[config.mk]
export PLATFORM = ihp-sg13g2
export DESIGN_NAME = morra_match_driver_flat
export DESIGN_NICKNAME = d
export VERILOG_FILES = /design/src/rtl/morra_ref_if.sv /design/src/rtl/morra_match_driver.sv /design/src/flat_wrapper.sv
export SDC_FILE = /design/constraint.sdc
export NUM_CORES = 1
export LEC_CHECK = 0
export CAP_MARGIN = 20
export CORE_UTILIZATION = 66
export DETAILED_ROUTE_END_ITERATION = 12
export DONT_BUFFER_PORTS = 1
export PLACE_DENSITY = 0.87
export SLEW_MARGIN = 5
export SYNTH_ARGS = -nofsm -noshare
export SYNTH_HDL_FRONTEND = slang
export SYNTH_SLANG_ARGS = --single-unit
[constraint.sdc]
create_clock -name clk -period 3.9 [get_ports clk]
set_clock_uncertainty 0.15 [all_clocks]
set_input_delay 0.195 -clock clk [delete_from_list [all_inputs] [get_ports clk]]
set_output_delay 0.195 -clock clk [all_outputs]
set_load 0.1 [all_outputs]
[src/rtl/morra_ref_if.sv]
// Referee bus between the Morra match driver (master) and the referee (slave).
interface morra_ref_if;
  // No valid/ready: START is a one-cycle strobe carrying cfg on P1/P2, a move
  // pair is valid only in the cycle it is non-zero, ROUND is trusted only in the
  // last cycle of each slot, and GAME != 00 in any cycle ends the match.
  logic       START;
  logic [1:0] P1;
  logic [1:0] P2;
  logic [1:0] ROUND;
  logic [1:0] GAME;

  modport master (output START, P1, P2, input ROUND, GAME);
  modport slave  (input START, P1, P2, output ROUND, GAME);
endinterface

[src/rtl/morra_match_driver.sv]
// Drives a Morra match against an external referee: START, then LFSR-generated
// move pairs in fixed-length slots, tallying ROUND outcomes until GAME or timeout.
module morra_match_driver #(
  parameter logic [7:0]  SEED1    = 8'hA5,
  parameter logic [7:0]  SEED2    = 8'h3C,
  parameter int unsigned RESP_LAT = 2
) (
  input  logic        clk,
  input  logic        rst_n,
  input  logic        go,
  input  logic [3:0]  cfg_rounds,
  morra_ref_if.master bus,
  output logic        busy,
  output logic        done,
  output logic [1:0]  result,
  output logic        timeout,
  output logic [3:0]  p1_wins,
  output logic [3:0]  p2_wins,
  output logic [3:0]  draws,
  output logic [3:0]  invalids,
  output logic [1:0]  state_dbg
);

  typedef enum logic [1:0] {S_IDLE, S_INIT, S_PLAY, S_DONE} state_t;

  localparam logic [2:0] LAST      = 3'(RESP_LAT);
  localparam logic [7:0] SEED1_EFF = (SEED1 == 8'h00) ? 8'h01 : SEED1;
  localparam logic [7:0] SEED2_EFF = (SEED2 == 8'h00) ? 8'h01 : SEED2;

  state_t     state, state_nx;
  logic [7:0] lfsr1, lfsr2, lfsr1_nx, lfsr2_nx;
  logic [1:0] forbid1, forbid2, forbid1_nx, forbid2_nx;
  logic [1:0] move1, move2, move1_nx, move2_nx;
  logic [2:0] slot_cyc;
  logic [4:0] slot_cnt;
  logic       enter_init, drive_pair, sample, capture, set_timeout;

  function automatic logic [7:0] lfsr_step(input logic [7:0] l);
    return {l[6:0], l[7] ^ l[5] ^ l[4] ^ l[3]};
  endfunction

  function automatic logic [1:0] legal_move(input logic [1:0] cand, input logic [1:0] forbid);
    logic [1:0] m;
    m = (cand == 2'b00) ? 2'b01 : cand;
    if (m == forbid) m = (m == 2'b11) ? 2'b01 : m + 2'b01;
    return m;
  endfunction

  function automatic logic [3:0] sat_inc(input logic [3:0] v);
    return (v == 4'hF) ? v : v + 4'h1;
  endfunction

  always_comb begin
    state_nx    = state;
    enter_init  = 1'b0;
    drive_pair  = 1'b0;
    sample      = 1'b0;
    capture     = 1'b0;
    set_timeout = 1'b0;
    case (state)
      S_IDLE: if (go) begin
        state_nx   = S_INIT;
        enter_init = 1'b1;
      end
      S_INIT: begin
        state_nx   = S_PLAY;
        drive_pair = 1'b1;
      end
      S_PLAY: begin
        sample = (slot_cyc == LAST);
        // A live GAME code wins over the timeout and the next pair.
        if (bus.GAME != 2'b00) begin
          state_nx = S_DONE;
          capture  = 1'b1;
        end else if (sample && slot_cnt == 5'd30) begin
          state_nx    = S_DONE;
          set_timeout = 1'b1;
        end else if (sample) begin
          drive_pair = 1'b1;
        end
      end
      S_DONE:  state_nx = S_IDLE;
      default: state_nx = S_IDLE;
    endcase
  end

  // The forbid update is forwarded so the very next pair already avoids
  // repeating a move that just won.
  always_comb begin
    forbid1_nx = forbid1;
    forbid2_nx = forbid2;
    if (sample) begin
      case (bus.ROUND)
        2'b01:   begin forbid1_nx = move1; forbid2_nx = 2'b00; end
        2'b10:   begin forbid2_nx = move2; forbid1_nx = 2'b00; end
        2'b11:   begin forbid1_nx = 2'b00; forbid2_nx = 2'b00; end
        default: ;
      endcase
    end
    lfsr1_nx = lfsr_step(lfsr1);
    lfsr2_nx = lfsr_step(lfsr2);
    move1_nx = legal_move(lfsr1_nx[1:0], forbid1_nx);
    move2_nx = legal_move(lfsr2_nx[1:0], forbid2_nx);
  end

  always_ff @(posedge clk or negedge rst_n) begin
    if (!rst_n) begin
      state     <= S_IDLE;
      bus.START <= 1'b0;
      bus.P1    <= 2'b00;
      bus.P2    <= 2'b00;
      lfsr1     <= SEED1_EFF;
      lfsr2     <= SEED2_EFF;
      forbid1   <= 2'b00;
      forbid2   <= 2'b00;
      move1     <= 2'b00;
      move2     <= 2'b00;
      slot_cyc  <= 3'd0;
      slot_cnt  <= 5'd0;
      result    <= 2'b00;
      timeout   <= 1'b0;
      p1_wins   <= 4'd0;
      p2_wins   <= 4'd0;
      draws     <= 4'd0;
      invalids  <= 4'd0;
    end else begin
      state     <= state_nx;
      bus.START <= enter_init;
      if (enter_init) begin
        bus.P1 <= cfg_rounds[3:2];
        bus.P2 <= cfg_rounds[1:0];
      end else if (drive_pair) begin
        bus.P1 <= move1_nx;
        bus.P2 <= move2_nx;
      end else begin
        bus.P1 <= 2'b00;
        bus.P2 <= 2'b00;
      end

      if (enter_init) begin
        forbid1  <= 2'b00;
        forbid2  <= 2'b00;
        slot_cyc <= 3'd0;
        slot_cnt <= 5'd0;
        result   <= 2'b00;
        timeout  <= 1'b0;
        p1_wins  <= 4'd0;
        p2_wins  <= 4'd0;
        draws    <= 4'd0;
        invalids <= 4'd0;
      end else begin
        forbid1 <= forbid1_nx;
        forbid2 <= forbid2_nx;
        if (sample) begin
          case (bus.ROUND)
            2'b00: invalids <= sat_inc(invalids);
            2'b01: p1_wins  <= sat_inc(p1_wins);
            2'b10: p2_wins  <= sat_inc(p2_wins);
            2'b11: draws    <= sat_inc(draws);
            default: ;
          endcase
        end
        if (capture) result <= bus.GAME;
        if (set_timeout) begin
          timeout <= 1'b1;
          result  <= 2'b00;
        end
        if (drive_pair) begin
          lfsr1    <= lfsr1_nx;
          lfsr2    <= lfsr2_nx;
          move1    <= move1_nx;
          move2    <= move2_nx;
          slot_cyc <= 3'd0;
        end else if (state == S_PLAY) begin
          slot_cyc <= slot_cyc + 3'd1;
        end
        if (sample && state_nx == S_PLAY) slot_cnt <= slot_cnt + 5'd1;
      end
    end
  end

  assign busy      = (state != S_IDLE);
  assign done      = (state == S_DONE);
  assign state_dbg = state;

endmodule

[src/flat_wrapper.sv]
// flat-port wrapper written by rule: the top's interface ports become plain ports
module morra_match_driver_flat 
#(
  parameter logic [7:0]  SEED1    = 8'hA5,
  parameter logic [7:0]  SEED2    = 8'h3C,
  parameter int unsigned RESP_LAT = 2
)
  (clk, rst_n, go, cfg_rounds, busy, done, result, timeout, p1_wins, p2_wins, draws, invalids, state_dbg, bus_START, bus_P1, bus_P2, bus_ROUND, bus_GAME);
  morra_ref_if bus_i ();
  input  logic clk;
  input  logic rst_n;
  input  logic go;
  input  logic [3:0] cfg_rounds;
  output logic busy;
  output logic done;
  output logic [1:0] result;
  output logic timeout;
  output logic [3:0] p1_wins;
  output logic [3:0] p2_wins;
  output logic [3:0] draws;
  output logic [3:0] invalids;
  output logic [1:0] state_dbg;
  output wire logic [$bits(bus_i.START)-1:0] bus_START;
  output wire logic [$bits(bus_i.P1)-1:0] bus_P1;
  output wire logic [$bits(bus_i.P2)-1:0] bus_P2;
  input wire logic [$bits(bus_i.ROUND)-1:0] bus_ROUND;
  input wire logic [$bits(bus_i.GAME)-1:0] bus_GAME;
  assign bus_START = bus_i.START;
  assign bus_P1 = bus_i.P1;
  assign bus_P2 = bus_i.P2;
  assign bus_i.ROUND = bus_ROUND;
  assign bus_i.GAME = bus_GAME;
  morra_match_driver #(.SEED1(SEED1), .SEED2(SEED2), .RESP_LAT(RESP_LAT)) u_core (.clk(clk), .rst_n(rst_n), .go(go), .cfg_rounds(cfg_rounds), .bus(bus_i), .busy(busy), .done(done), .result(result), .timeout(timeout), .p1_wins(p1_wins), .p2_wins(p2_wins), .draws(draws), .invalids(invalids), .state_dbg(state_dbg));
endmodule
# Word-level counts from Yosys, hierarchy flattened
# Index checks and enable logic that the tools add are counted.
# totals
in_bits	11
elab_cells	136
ff_bits	58
out_inout_bits	28
# op_classes
eq_ne	21
bitwise	7
addsub	8
mux	58
n_reduce_logical	24
# ops
op	n
$mux W4	16
$mux W2	20
$reduce_bool A2 Y1	9
$add A4 B1 Y4 const B	4
$eq A4 B4 Y1 const B	4
$eq A2 B2 Y1 const B	7
$mux W1	13
$reduce_and A3 Y1	4
$mux W5	2
$mux W3	3
$logic_not A2 Y1	4
$ne A2 B1 Y1 const B	4
$pmux W2 S2	2
$pmux W2 S4	1
$reduce_bool A3 Y1	2
$xor A1 B1 Y1	6
$add A5 B1 Y5 const B	1
$eq A5 B5 Y1 const B	1
$add A2 B1 Y2 const B	2
$eq A2 B1 Y1 const B	2
$eq A2 B2 Y1	2
$reduce_or A2 Y1	2
$add A3 B1 Y3 const B	1
$eq A3 B2 Y1 const B	1
4 further kinds	5

# Logic depth before layout (Yosys ltp)
# Gate-level depths: netlist of the first run.
# logic_depth
ltp_word	10
ltp_mapped	7
ltp_nobuf	6

# Worst setup path after synthesis of the first run
# Ideal clock, no wire load.
# synth_timing
kind	register to register
start	reg u_core.state[1], in the netlist u_core.state_dbg[1]
end	reg u_core.lfsr1[4]
path_buffers	1
arrival_time_ns	1.578
path_slack_ns	2.050
stages_incl_launch_ff	7
required_time_ns	3.628
period_less_slack_ns	1.850
setup_time_ns	0.122
cell_sequence	dfrbpq_1 > nor2b_2 > nand3_1 > nor4_2 > or2_1 > buf_2 > mux2_1
# synth_between
elab_chain_cells	4
word_cells_on_any_way	7
cone_classes	eq/ne (2); mux (2); bitwise (1); reduce/logical (2)
# synth_rtl
item	line_no	source
start: declaration	morra_match_driver.sv:30	state_t state, state_nx;
start signal: assignment	morra_match_driver.sv:127	state <= state_nx;
parallel branches: the longest is 3 deep, another holds $eq A2 B2 Y1	n/a	
$reduce_and A2 Y1 (no source line) *	n/a	
end signal: assignment	morra_match_driver.sv:169	lfsr1 <= lfsr1_nx;
end: declaration	morra_match_driver.sv:31	logic [7:0] lfsr1, lfsr2, lfsr1_nx, lfsr2_nx;
# Mark *: on every way between the ends.
# A chain may end at the register's enable or synchronous reset.

# Worst setup path in the final report of the first run
# layout_timing
start	reg u_core.state[1], in the netlist u_core.state_dbg[1]
end	reg u_core.invalids[0]
# layout_between
elab_chain_cells	4
word_cells_on_any_way	9
cone_classes	eq/ne (2); mux (3); reduce/logical (4)
# layout_rtl
item	line_no	source
$eq A2 B2 Y1 or $logic_not A2 Y1 (tied branches)	morra_match_driver.sv:60	case (state)
$mux W1	morra_match_driver.sv:60	
$reduce_bool A2 Y1 (no source line) or $ne A2 B1 Y1 (tied branches)	n/a	
$reduce_and A3 Y1 (no source line)	n/a	
end signal: assignment	morra_match_driver.sv:156	2'b00: invalids <= sat_inc(invalids);
end: declaration	morra_match_driver.sv:20	output logic [3:0] invalids,
# Parallel ways exist; a longest one is shown, timed or not.

==> metrics.yaml, run 1 <==
status:
  outcome: "finished with violations"
  violations: "fanout limit"
finish:
  nFillCells: 279
  final_cells: 317
  syn_to_final_growth_pct: 14.5
  antenna_cells: 0
  nets: 324
  drive_gt1_share_pct: 6.94
clocking:
  clk_path_buf_depth: 2
  cts_resized: 0
  clkTransAtPathRegs_ps: 30
  clockRootBuffer: "buf_4"
  cts_tree: "done"
  cts_buffers: 17
  holdBufCountCts: 13
  cts.sinks: 58
  insertion_delay_ps: 320
  htree_levels: 4
  cts_setup_buffers: 0
die:
  coreArea_um2: 7110
  io-pin-count: 39
  dieArea_um2: 14600
  tap_cells: 0
  fp.dieW_um: 121
  start_util_pct: 68.7
  fp.dieH_um: 121
  rows: 22
worst_hold_path:
  min_to: "u_core.forbid1[1]"
  hold_start: "bus_ROUND[1]"
  hold_depth: 4
  min_path_type: "in -> reg"
power_and_ir_drop:
  power.leakage_nw: 134
  p_seq_share_pct: 57.0
  pwr-share-comb_pct: 21.4
  swShare_pct: 29.8
  p_switching_mw: 0.656
  internal-power_mw: 1.55
  pwr_density_cell_nw_per_um2: 394
  ir_worst_vdd_uv: 6500
  pwr-share-clk_pct: 21.6
timing:
  worst_pin_slew_ps: 884
  period_needed_ps: 2340
  fin_crit_sh_pct: 60.1
  maxSlewHeadroom_pct: 64.7
  slew_violations: 0
  drv_fanout: 1
  tns_ps: 0
  finalSetupViolations: 0
  rsz0062_at_grt: "false"
  timing.final.hold_violations: 0
  max_freq_ghz: 0.427
critical_path:
  crit_path_start_kind: "register"
  reg2reg_to: "u_core.invalids[0]"
  crit_type: "reg -> reg"
  regToRegStartpoint: "u_core.state_dbg[1]"
  cp.arrival_ps: 2400
  reg2regPathDepth: 7
  r2r_slack_ps: 1560
  worstPathMaxFanout: 7
  crit_required_ps: 3960
  crit_path_end_kind: "register"
grt:
  grt_max_degree: 59
  grtUsageTotal_pct: 8.11
  grt_overflow_total: 0
  grt_pass1_wl_um: 12700
  grt_antenna_before_repair: 0
  grt_pass1_vias: 2039
routing:
  drt-initial-drc-count: 113
  antenna_left: 0
  drc_errors: 0
  viasPerCell: 6.52
  routedWlPerCell_um: 26.1
  drt_wl_total_um: 8280
  first_pass_iters: 4
  via_count: 2067
synth:
  avgSynthCellArea_um2: 18.1
  synthCells: 270
  synthesis.area_um2: 4880
  muxShareOfSynthArea_pct: 1.86
  synth_comb_area_leader: "simple AND/OR/NAND/NOR gates"
  synth_xor_area_share_pct: 4.76
  synth_seq_area_share_pct: 58.2
  synth_cell_types: 28
  synthSimpleGateAreaFrac_pct: 20.8
  yosys_register_bits: 58
  synth_compound_area_share_pct: 11.0
  yosysWarnings: 1
  syn-num-nets: 281
placement:
  portBuffers: 0
  place.gp.congestion: 0.483
  dp_hpwl_um: 5550
  place_inst: 272
flow_run:
  drv_cap: 0
-- area by class of cell --
type                            count  area [um^2]  area share (%)
Clock buffer                       17          392            7.02
Sequential cell                    58         2840            50.9
Clock inverter                      6         32.7           0.585
Timing Repair Buffer               33          357            6.40
Multi-Input combinational cell    187         1880            33.6
Inverter                           16         87.1            1.56
-- synthesized netlist by cell type --
library cell  instances  area share (%)
nor3_1                6             1.1
mux2_1                5             1.9
buf_1                 6            0.89
buf_2                 2            0.37
and4_1                4             1.2
dfrbpq_1             58              58
inv_1                16             1.8
xor2_1                7             2.1
buf_4                 1            0.30
nand3b_1              1            0.26
nor4_2                3             1.3
a221oi_1              7             2.1
nor2_1               35             5.2
nand2b_1             11             2.0
and2_1                8             1.5
nor4_1                2            0.45
a21o_1                6             1.6
nor2b_1               3            0.56
nand2_1              19             2.8
nand4_1               4            0.89
or2_1                 3            0.56
a22oi_1               3            0.67
o21ai_1              16             3.0
xnor2_1               9             2.7
nand3_1              13             2.4
nor2b_2               1            0.26
a21oi_1              20             3.7
nor2_2                1            0.22
-- state kept, by name, indices dropped and copies added, names as in the netlist, 3 cells and up --
register         cells
u_core.lfsr1         8
u_core.lfsr2         8
u_core.slot_cnt      5
u_core.draws         4
u_core.invalids      4
u_core.p1_wins       4
u_core.p2_wins       4
u_core.slot_cyc      3
-- worst max-delay path: stages (launching register included) --
cell,delay [ps]
dfrbpq_1,520
nor2b_2,260
nand3_1,250
nor3_1,130
dlygate4sd3_1,400
nor2_1,30
nor3_1,90
dlygate4sd3_1,380
-- metal layers --
layer | wire [um] | track usage [%] | vias to the layer above
Metal5 | 0 | 0 | -
Metal4 | 363 | 0.294 | 2
Metal3 | 3490 | 11.9 | 72
Metal2 | 4420 | 21.4 | 932
Metal1 | - | - | 1061
-- cells by family (layout without fill, tap and decap cells) --
kind of cell           after synthesis  after routing
AO/OA/AOI/OAI                       52             52
flip-flops                          58             58
AND/OR/NAND/NOR                    114            114
multiplexers                         5              5
buffers and inverters               25             72
XOR/XNOR                            16             16
-- layout by cell type, fill, tap and decap left out, drive strengths merged --
cell type	instances
nor3	6
and4	4
a22oi	3
nor4	5
a221oi	7
dfrbpq	58
xor2	7
buf	37
nand3	13
a21oi	20
nor2	36
nand2b	11
xnor2	9
mux2	5
and2	8
or2	3
nand4	4
o21ai	16
a21o	6
nand3b	1
inv	22
nor2b	4
dlygate4sd3	13
nand2	19
-- power by group through the flow --
| stage | clock network (mW) | logic, mW | registers [mW] |
|---|---|---|---|
| 2_1_floorplan | 0 | 0.356 | 1.25 |
| 3_3_place_gp | 0 | 0.435 | 1.26 |
| 3_5_place_dp | 0 | 0.448 | 1.26 |
| 4_1_cts | 0.483 | 0.468 | 1.26 |
| 5_1_grt | 0.509 | 0.529 | 1.27 |
| 6_report | 0.476 | 0.472 | 1.25 |
-- how the worst max path moves through the flow --
stage                   startpoint                 end  slack, ps  depth (start not counted)
3_5_place_dp   u_core.state_dbg[1]    u_core.bus.P2[0]       1710                          8
3_3_place_gp   u_core.state_dbg[1]     u_core.move2[0]       1810                          8
6_report       u_core.state_dbg[1]  u_core.invalids[0]       1560                          7
4_1_cts        u_core.state_dbg[1]  u_core.invalids[0]       1580                          7
5_1_grt        u_core.state_dbg[1]  u_core.invalids[0]       1440                          7
2_1_floorplan  u_core.state_dbg[1]     u_core.lfsr1[4]       2050                          6
-- metrics by stage --
step / total power [mW] / worst slack [ps] / hold slack [ps] / instance area, um^2 / utilization, %
floorplan: 1.61 / 2050 / 97.3 / 4880 / -
global placement: 1.69 / 1810 / 103 / 4880 / 68.7
detailed placement: 1.71 / 1710 / 112 / 4880 / 68.7
CTS: 2.21 / 1580 / 55.6 / 5520 / 77.7
global route: 2.31 / 1440 / 87.3 / 5590 / 78.6
finish: 2.20 / 1560 / 71.9 / 5590 / 78.6
No activity file was read; power rests on OpenSTA's default activity.
==> run 2, diff against run 1 <==
--- a/config.mk
+++ b/config.mk
@@ -6,10 +6,10 @@
 export NUM_CORES = 1
 export LEC_CHECK = 0
 export CAP_MARGIN = 20
-export CORE_UTILIZATION = 66
+export CORE_UTILIZATION = 61
 export DETAILED_ROUTE_END_ITERATION = 12
 export DONT_BUFFER_PORTS = 1
-export PLACE_DENSITY = 0.87
+export PLACE_DENSITY = 0.81
 export SLEW_MARGIN = 5
 export SYNTH_ARGS = -nofsm -noshare
 export SYNTH_HDL_FRONTEND = slang
==> constraint.sdc (replaced) <==
create_clock -name clk -period 2.3 [get_ports clk]
set_clock_uncertainty 0.15 [all_clocks]
set_input_delay 0.115 -clock clk [delete_from_list [all_inputs] [get_ports clk]]
set_output_delay 0.115 -clock clk [all_outputs]
set_load 0.1 [all_outputs]
==> run 2 against run 1 <==
- the flow still finishes with violations (fanout limit)
- hold slack got worse by 39 ps
- largest cell class unchanged
- routed wire length decreased by 4.1%
- non-clock buffer count up 7
- critical endpoint unchanged
- via count down 2.6%
==> metrics.yaml, run 2 (synthesis gave the netlist of run 1 again) <==
clocking:
  clockRootBuffer: "buf_4"
  clk_path_buf_depth: 2  # unchanged
  cts.sinks: 58  # unchanged
  clkTransAtPathRegs_ps: 30  # about the same
  cts_buffers: 17  # unchanged
  insertion_delay_ps: 330  # about the same
  htree_levels: 4  # unchanged
  cts_tree: "done"
  cts_resized: 0  # unchanged
finish:
  nets: 331  # +2.2%
  drive_gt1_share_pct: 7.41  # +0.47 points
  antenna_cells: 0  # unchanged
  reg.largest.list: "u_core.lfsr1: 8 flops, u_core.lfsr2: 8 flops, u_core.slot_cnt: 5 flops"
  final_util_pct: 73.2  # -5.4 points
  final_cell_mix: "dfrbpq_1, nor2_1, buf_1"
  syn_to_final_growth_pct: 15.8
  layout_commonest_cell: "dfrbpq_1"
  final_cells: 324  # +2.2%
  nFillCells: 323  # +16%
  stdcell_area_um2: 5650  # +1.1%
power_and_ir_drop:
  p_seq_share_pct: 55.3  # -1.7 points
  power_mw: 3.76  # +71%
  pwr_density_cell_nw_per_um2: 666  # +69%
  pwr-share-comb_pct: 22.9  # +1.5 points
  p_switching_mw: 1.12  # +71%
  swShare_pct: 29.8  # +0.055 points
  ir_worst_vdd_uv: 5020  # -23%
  power.leakage_nw: 170  # +27%
  pwr-share-clk_pct: 21.8  # +0.2 points
  internal-power_mw: 2.64  # +71%
critical_path:
  cp_slowest_cell: "dlygate4sd3_1"
  crit_type: "reg -> reg"
  crit_path_start_kind: "register"
  worstPathMaxFanout: 8  # +1
  crit_path_end_kind: "register"
  cp_common_cell: "buf_1"
  path_cells: "buf_1, nor2_1, and2_1, buf_1, buf_1, nor3_1, dlygate4sd3_1"
  slowest_delay_ps: 410  # -110 ps
  cp.arrival_ps: 2210  # -190 ps
  crit_required_ps: 2360  # -1600 ps
grt:
  grt_antenna_before_repair: 0  # unchanged
  grt_max_degree: 59  # unchanged
  grt_pass1_vias: 2026  # -0.64%
  grt_pass1_wl_um: 12800  # +0.22%
  grtUsageTotal_pct: 7.46  # -0.65 points
  grt_overflow_total: 0  # unchanged
routing:
  drt-initial-drc-count: 154  # +36%
  routedWlPerCell_um: 24.5  # -6.1%
  viasPerCell: 6.21  # -4.7%
  via_count: 2013  # -2.6%
  antenna_left: 0  # unchanged
  wl_metal3_um: 3360  # -3.8%
  drc_errors: 0  # unchanged
  wl_metal4_um: 251  # -31%
  drt_wl_total_um: 7940  # -4.1%
  first_pass_iters: 4  # unchanged
  wl_metal2_um: 4330  # -2.1%
die:
  tap_cells: 0  # unchanged
  fp.dieH_um: 124  # +2.9%
  dieArea_um2: 15500  # +5.8%
  rows: 23  # +4.5%
  io-pin-count: 39  # unchanged
  start_util_pct: 63.2  # -5.5 points
  coreArea_um2: 7720  # +8.7%
  fp.dieW_um: 124  # +2.9%
timing:
  finalSetupViolations: 0  # unchanged
  holdWs_ps: 32.9  # -39.0 ps
  drv_fanout: 1  # unchanged
  worst_pin_slew_ps: 525  # -360 ps
  tns_ps: 0  # unchanged
  timing.final.hold_violations: 0  # unchanged
  max_freq_ghz: 0.466  # +9.1%
  rsz0062_at_grt: "false"
  fin_crit_sh_pct: 93.4  # +33 points
  maxSlewHeadroom_pct: 79.1  # +14 points
  period_needed_ps: 2150  # -195 ps
  setup_slack_ps: 153  # -1400 ps
  slew_violations: 0  # unchanged
placement:
  place.gp.congestion: 0.484  # +0.14%
  place_inst: 277  # +1.8%
  portBuffers: 0  # unchanged
  dp_hpwl_um: 5340  # -3.8%
  placed_area_um2: 4920  # +0.82%
  place_ws_ps: 546  # -1160 ps
worst_hold_path:
  min_path_type: "in -> reg"
status:
  outcome: "finished with violations"
  violations: "fanout limit"
flow_run:
  drv_cap: 0  # unchanged
run 2: cell count changes in the layout (fill, tap and decap cells not counted):
cell           previous run  this run
dlygate4sd3_1            13        14
buf_2                     0         2
buf_1                    20        24
run 2: repair_timing:
item,4_1_cts,5_1_grt
endpoints found under the hold margin,90,0
hold buffers,14,0
setup buffers,0,0
run 2: cell type report:
cell class | instances | area, um^2 | share of cell area, %
repair buffers | 40 | 421 | 7.45
clock inverters | 6 | 32.7 | 0.578
flip-flops and latches | 58 | 2840 | 50.3
inverters | 16 | 87.1 | 1.54
multi-input cells | 187 | 1880 | 33.2
clock buffers | 17 | 392 | 6.94
run 2: metal layers:
| layer | share of wire [%] | vias to the layer above | track usage [%] |
|---|---|---|---|
| Metal3 | 42 | 40 | 10.7 |
| Metal4 | 3.2 | 0 | 0 |
| Metal5 | 0 | - | 0 |
| Metal1 | - | 1078 | - |
| Metal2 | 55 | 895 | 20.4 |
run 2: power groups by stage:
| stage | clock (mW) | sequential [mW] | combinational [mW] |
|---|---|---|---|
| final | 0.821 | 2.08 | 0.860 |
| after global routing | 0.879 | 2.11 | 0.959 |
| after CTS | 0.829 | 2.09 | 0.858 |
| after detailed placement | 0 | 2.10 | 0.811 |
| after global placement | 0 | 2.09 | 0.795 |
| after floorplan | 0 | 2.12 | 0.603 |
run 2: critical path: cells and delay by family (launching register included):
family	cells	cell delay (ps)
AND/OR/NAND/NOR	3	550
buffers and inverters	4	1140
flip-flops	1	190
run 2: path summary, 6_finish.rpt:
kind / start / endpoint / slack [ps] / cells past startpoint
max: u_core.state_dbg[1] / u_core.invalids[0] / 150 / 7
min: bus_ROUND[1] / u_core.forbid2[0] / 30 / 4
max reg2reg: u_core.state_dbg[1] / u_core.invalids[0] / 150 / 7
min reg2reg: u_core.lfsr1[2] / u_core.lfsr1[3] / 120 / 1
max in group asynchronous: rst_n / u_core.p2_wins[2] / 1450 / 3
min in group asynchronous: rst_n / u_core.slot_cyc[0] / 440 / 3
==> run 3, diff against run 2 <==
--- a/config.mk
+++ b/config.mk
@@ -10,7 +10,7 @@
 export DETAILED_ROUTE_END_ITERATION = 12
 export DONT_BUFFER_PORTS = 1
 export PLACE_DENSITY = 0.81
-export SLEW_MARGIN = 5
+export SLEW_MARGIN = 20
 export SYNTH_ARGS = -nofsm -noshare
 export SYNTH_HDL_FRONTEND = slang
 export SYNTH_SLANG_ARGS = --single-unit
==> constraint.sdc (replaced) <==
create_clock -name clk -period 2.2 [get_ports clk]
set_clock_uncertainty 0.15 [all_clocks]
set_input_delay 0.11 -clock clk [delete_from_list [all_inputs] [get_ports clk]]
set_output_delay 0.11 -clock clk [all_outputs]
set_load 0.1 [all_outputs]
==> run 3 against run 2 <==
- register-to-register slack gained 120 ps
- flip-flop and latch count is the same
- the flow still finishes with violations (fanout limit)
- sequential power grew 4%
- non-clock buffer count grew 5
- routed wire length grew 4.2%
- combinational power grew 8.4%
==> metrics.yaml, run 3 (synthesis gave the netlist of run 1 again) <==
timing:
  tns_ps: 0  # unchanged
  fin_crit_sh_pct: 87.7  # -5.6 points
  setup_slack_ps: 270  # +118 ps
  max_freq_ghz: 0.518  # +11%
  finalSetupViolations: 0  # unchanged
  timing.final.hold_violations: 0  # unchanged
  period_needed_ps: 1930  # -218 ps
  slew_violations: 0  # unchanged
  maxSlewHeadroom_pct: 79.3  # +0.24 points
  rsz0062_at_grt: "false"
  drv_fanout: 1  # unchanged
  worst_pin_slew_ps: 519  # -6.08 ps
clocking:
  cts_setup_buffers: 0  # unchanged
  clockRootBuffer: "buf_4"
  insertion_delay_ps: 330  # about the same
  htree_levels: 4  # unchanged
  clkTransAtPathRegs_ps: 30  # about the same
  clk_path_buf_depth: 2  # unchanged
  cts_buffers: 17  # unchanged
  cts.sinks: 58  # unchanged
  cts_tree: "done"
finish:
  final_cell_mix: "dfrbpq_1, nor2_1, buf_1"
  stdcell_area_um2: 5690  # +0.67%
  syn_to_final_growth_pct: 16.5
  layout_commonest_cell: "dfrbpq_1"
  nFillCells: 337  # +4.3%
  reg.largest.list: "u_core.lfsr1: 8 flops, u_core.lfsr2: 8 flops, u_core.slot_cnt: 5 flops"
  antenna_cells: 0  # unchanged
  drive_gt1_share_pct: 7.60  # +0.19 points
  nets: 336  # +1.5%
critical_path:
  worstPathMaxFanout: 8  # unchanged
  crit_required_ps: 2260  # -100 ps
  crit_type: "reg -> reg"
  cp_common_cell: "buf_2"
  regToRegStartpoint: "u_core.state_dbg[0]"
  cp.arrival_ps: 1990  # -220 ps
  slowest_delay_ps: 400  # about the same
  path_cells: "buf_2, nor2_1, and2_1, buf_1, buf_2, nor3_1, dlygate4sd3_1"
  crit_path_start_kind: "register"
  reg2reg_to: "u_core.invalids[0]"
  crit_path_end_kind: "register"
  cp-startpoint: "u_core.state_dbg[0]"
  endpoint: "u_core.invalids[0]"
  cp_slowest_cell: "dlygate4sd3_1"
  reg2regPathDepth: 7  # unchanged
  r2r_slack_ps: 270  # +120 ps
routing:
  first_pass_iters: 4  # unchanged
  drt_wl_total_um: 8270  # +4.2%
  viasPerCell: 6.25  # +0.63%
  drt-initial-drc-count: 142  # -7.8%
  via_count: 2057  # +2.2%
  routedWlPerCell_um: 25.1  # +2.6%
  drc_errors: 0  # unchanged
  antenna_left: 0  # unchanged
grt:
  grt_pass1_wl_um: 13400  # +5.3%
  use_metal2_pct: 20.9  # +0.46 points
  grtUsageTotal_pct: 7.75  # +0.29 points
  grt_pass1_vias: 2120  # +4.6%
  metal4_usage_pct: 0.243  # +0.24 points
  grt_overflow_total: 0  # unchanged
  grt_antenna_before_repair: 0  # unchanged
  top_usage_layer: "Metal2"
  use_metal3_pct: 11.1  # +0.48 points
  grt_max_degree: 59  # unchanged
power_and_ir_drop:
  p_switching_mw: 1.19  # +5.8%
  power.leakage_nw: 164  # -3.1%
  pwr-share-clk_pct: 21.6  # -0.2 points
  ir_worst_vdd_uv: 6090  # +21%
  p_seq_share_pct: 54.9  # -0.4 points
  internal-power_mw: 2.76  # +4.6%
  swShare_pct: 30.1  # +0.24 points
  pwr-share-comb_pct: 23.6  # +0.7 points
  pwr_density_cell_nw_per_um2: 695  # +4.3%
die:
  fp.dieW_um: 124  # unchanged
  start_util_pct: 63.2  # unchanged
  fp.dieH_um: 124  # unchanged
  dieArea_um2: 15500  # unchanged
  rows: 23  # unchanged
  io-pin-count: 39  # unchanged
  tap_cells: 0  # unchanged
  coreArea_um2: 7720  # unchanged
placement:
  portBuffers: 0  # unchanged
  place_ws_ps: 411  # -136 ps
  dp_hpwl_um: 5670  # +6.1%
  place.gp.congestion: 0.459  # -5.1%
  placed_area_um2: 4960  # +0.70%
flow_run:
  drv_cap: 0  # unchanged
status:
  outcome: "finished with violations"
  violations: "fanout limit"
worst_hold_path:
  min_path_type: "in -> reg"
  hold_depth: 4  # unchanged
run 3: cell types whose count changed in the layout (fill, tap and decap cells not counted):
cell,change
buf_1,+4
buf_2,+1
run 3: worst min-delay path by stage:
stage                      start           endpoint
global placement              go  u_core.p1_wins[0]
global route        bus_ROUND[0]  u_core.p1_wins[3]
floorplan                     go  u_core.p1_wins[0]
detailed placement            go  u_core.p1_wins[0]
finish              bus_ROUND[0]  u_core.forbid2[0]
CTS                 bus_ROUND[0]  u_core.forbid2[0]
run 3: stage by stage:
| stage | util, % | std cells | power (mW) | hold WS, ps |
|---|---|---|---|---|
| 4_1_cts | 72.7 | 319 | 3.95 | 3.53 |
| 2_1_floorplan | - | 270 | 2.85 | 41.6 |
| 3_5_place_dp | 64.2 | 282 | 3.05 | 59.9 |
| 6_report | 73.7 | 329 | 3.95 | 24.0 |
| 3_3_place_gp | 64.2 | 282 | 3.01 | 54.3 |
| 5_1_grt | 73.7 | 329 | 4.15 | 22.6 |
run 3: final cells by class:
type	count	area, um^2	area share [%]
clock inverters	6	32.7	0.574
multi-input cells	187	1880	33.0
inverters	16	87.1	1.53
repair buffers	45	459	8.07
clock buffers	17	392	6.89
flip-flops and latches	58	2840	50.0
run 3: critical path, delay by kind of cell, from the launching register on:
family	cells	cell delay, ps
buffers and inverters	4	970
AND/OR/NAND/NOR	3	490
flip-flops	1	190
run 3: power by group through the flow:
stage	logic [mW]	clock network, mW	registers (mW)
after floorplan	0.631	0	2.22
after global placement	0.840	0	2.17
after detailed placement	0.870	0	2.18
after CTS	0.914	0.862	2.17
after global routing	1.04	0.913	2.20
final	0.932	0.852	2.17
run 3: metal layers:
| layer | share of wire (%) | wire length [um] |
|---|---|---|
| Metal3 | 42 | 3440 |
| Metal4 | 2.4 | 196 |
| Metal5 | 0 | 0 |
| Metal2 | 56 | 4630 |
run 3: timing repair:
action | 4_1_cts | 5_1_grt
setup endpoints to repair | 0 | 1
hold buffers | 14 | 0
gates resized for setup | 0 | 2
endpoints found under the hold margin | 92 | 0
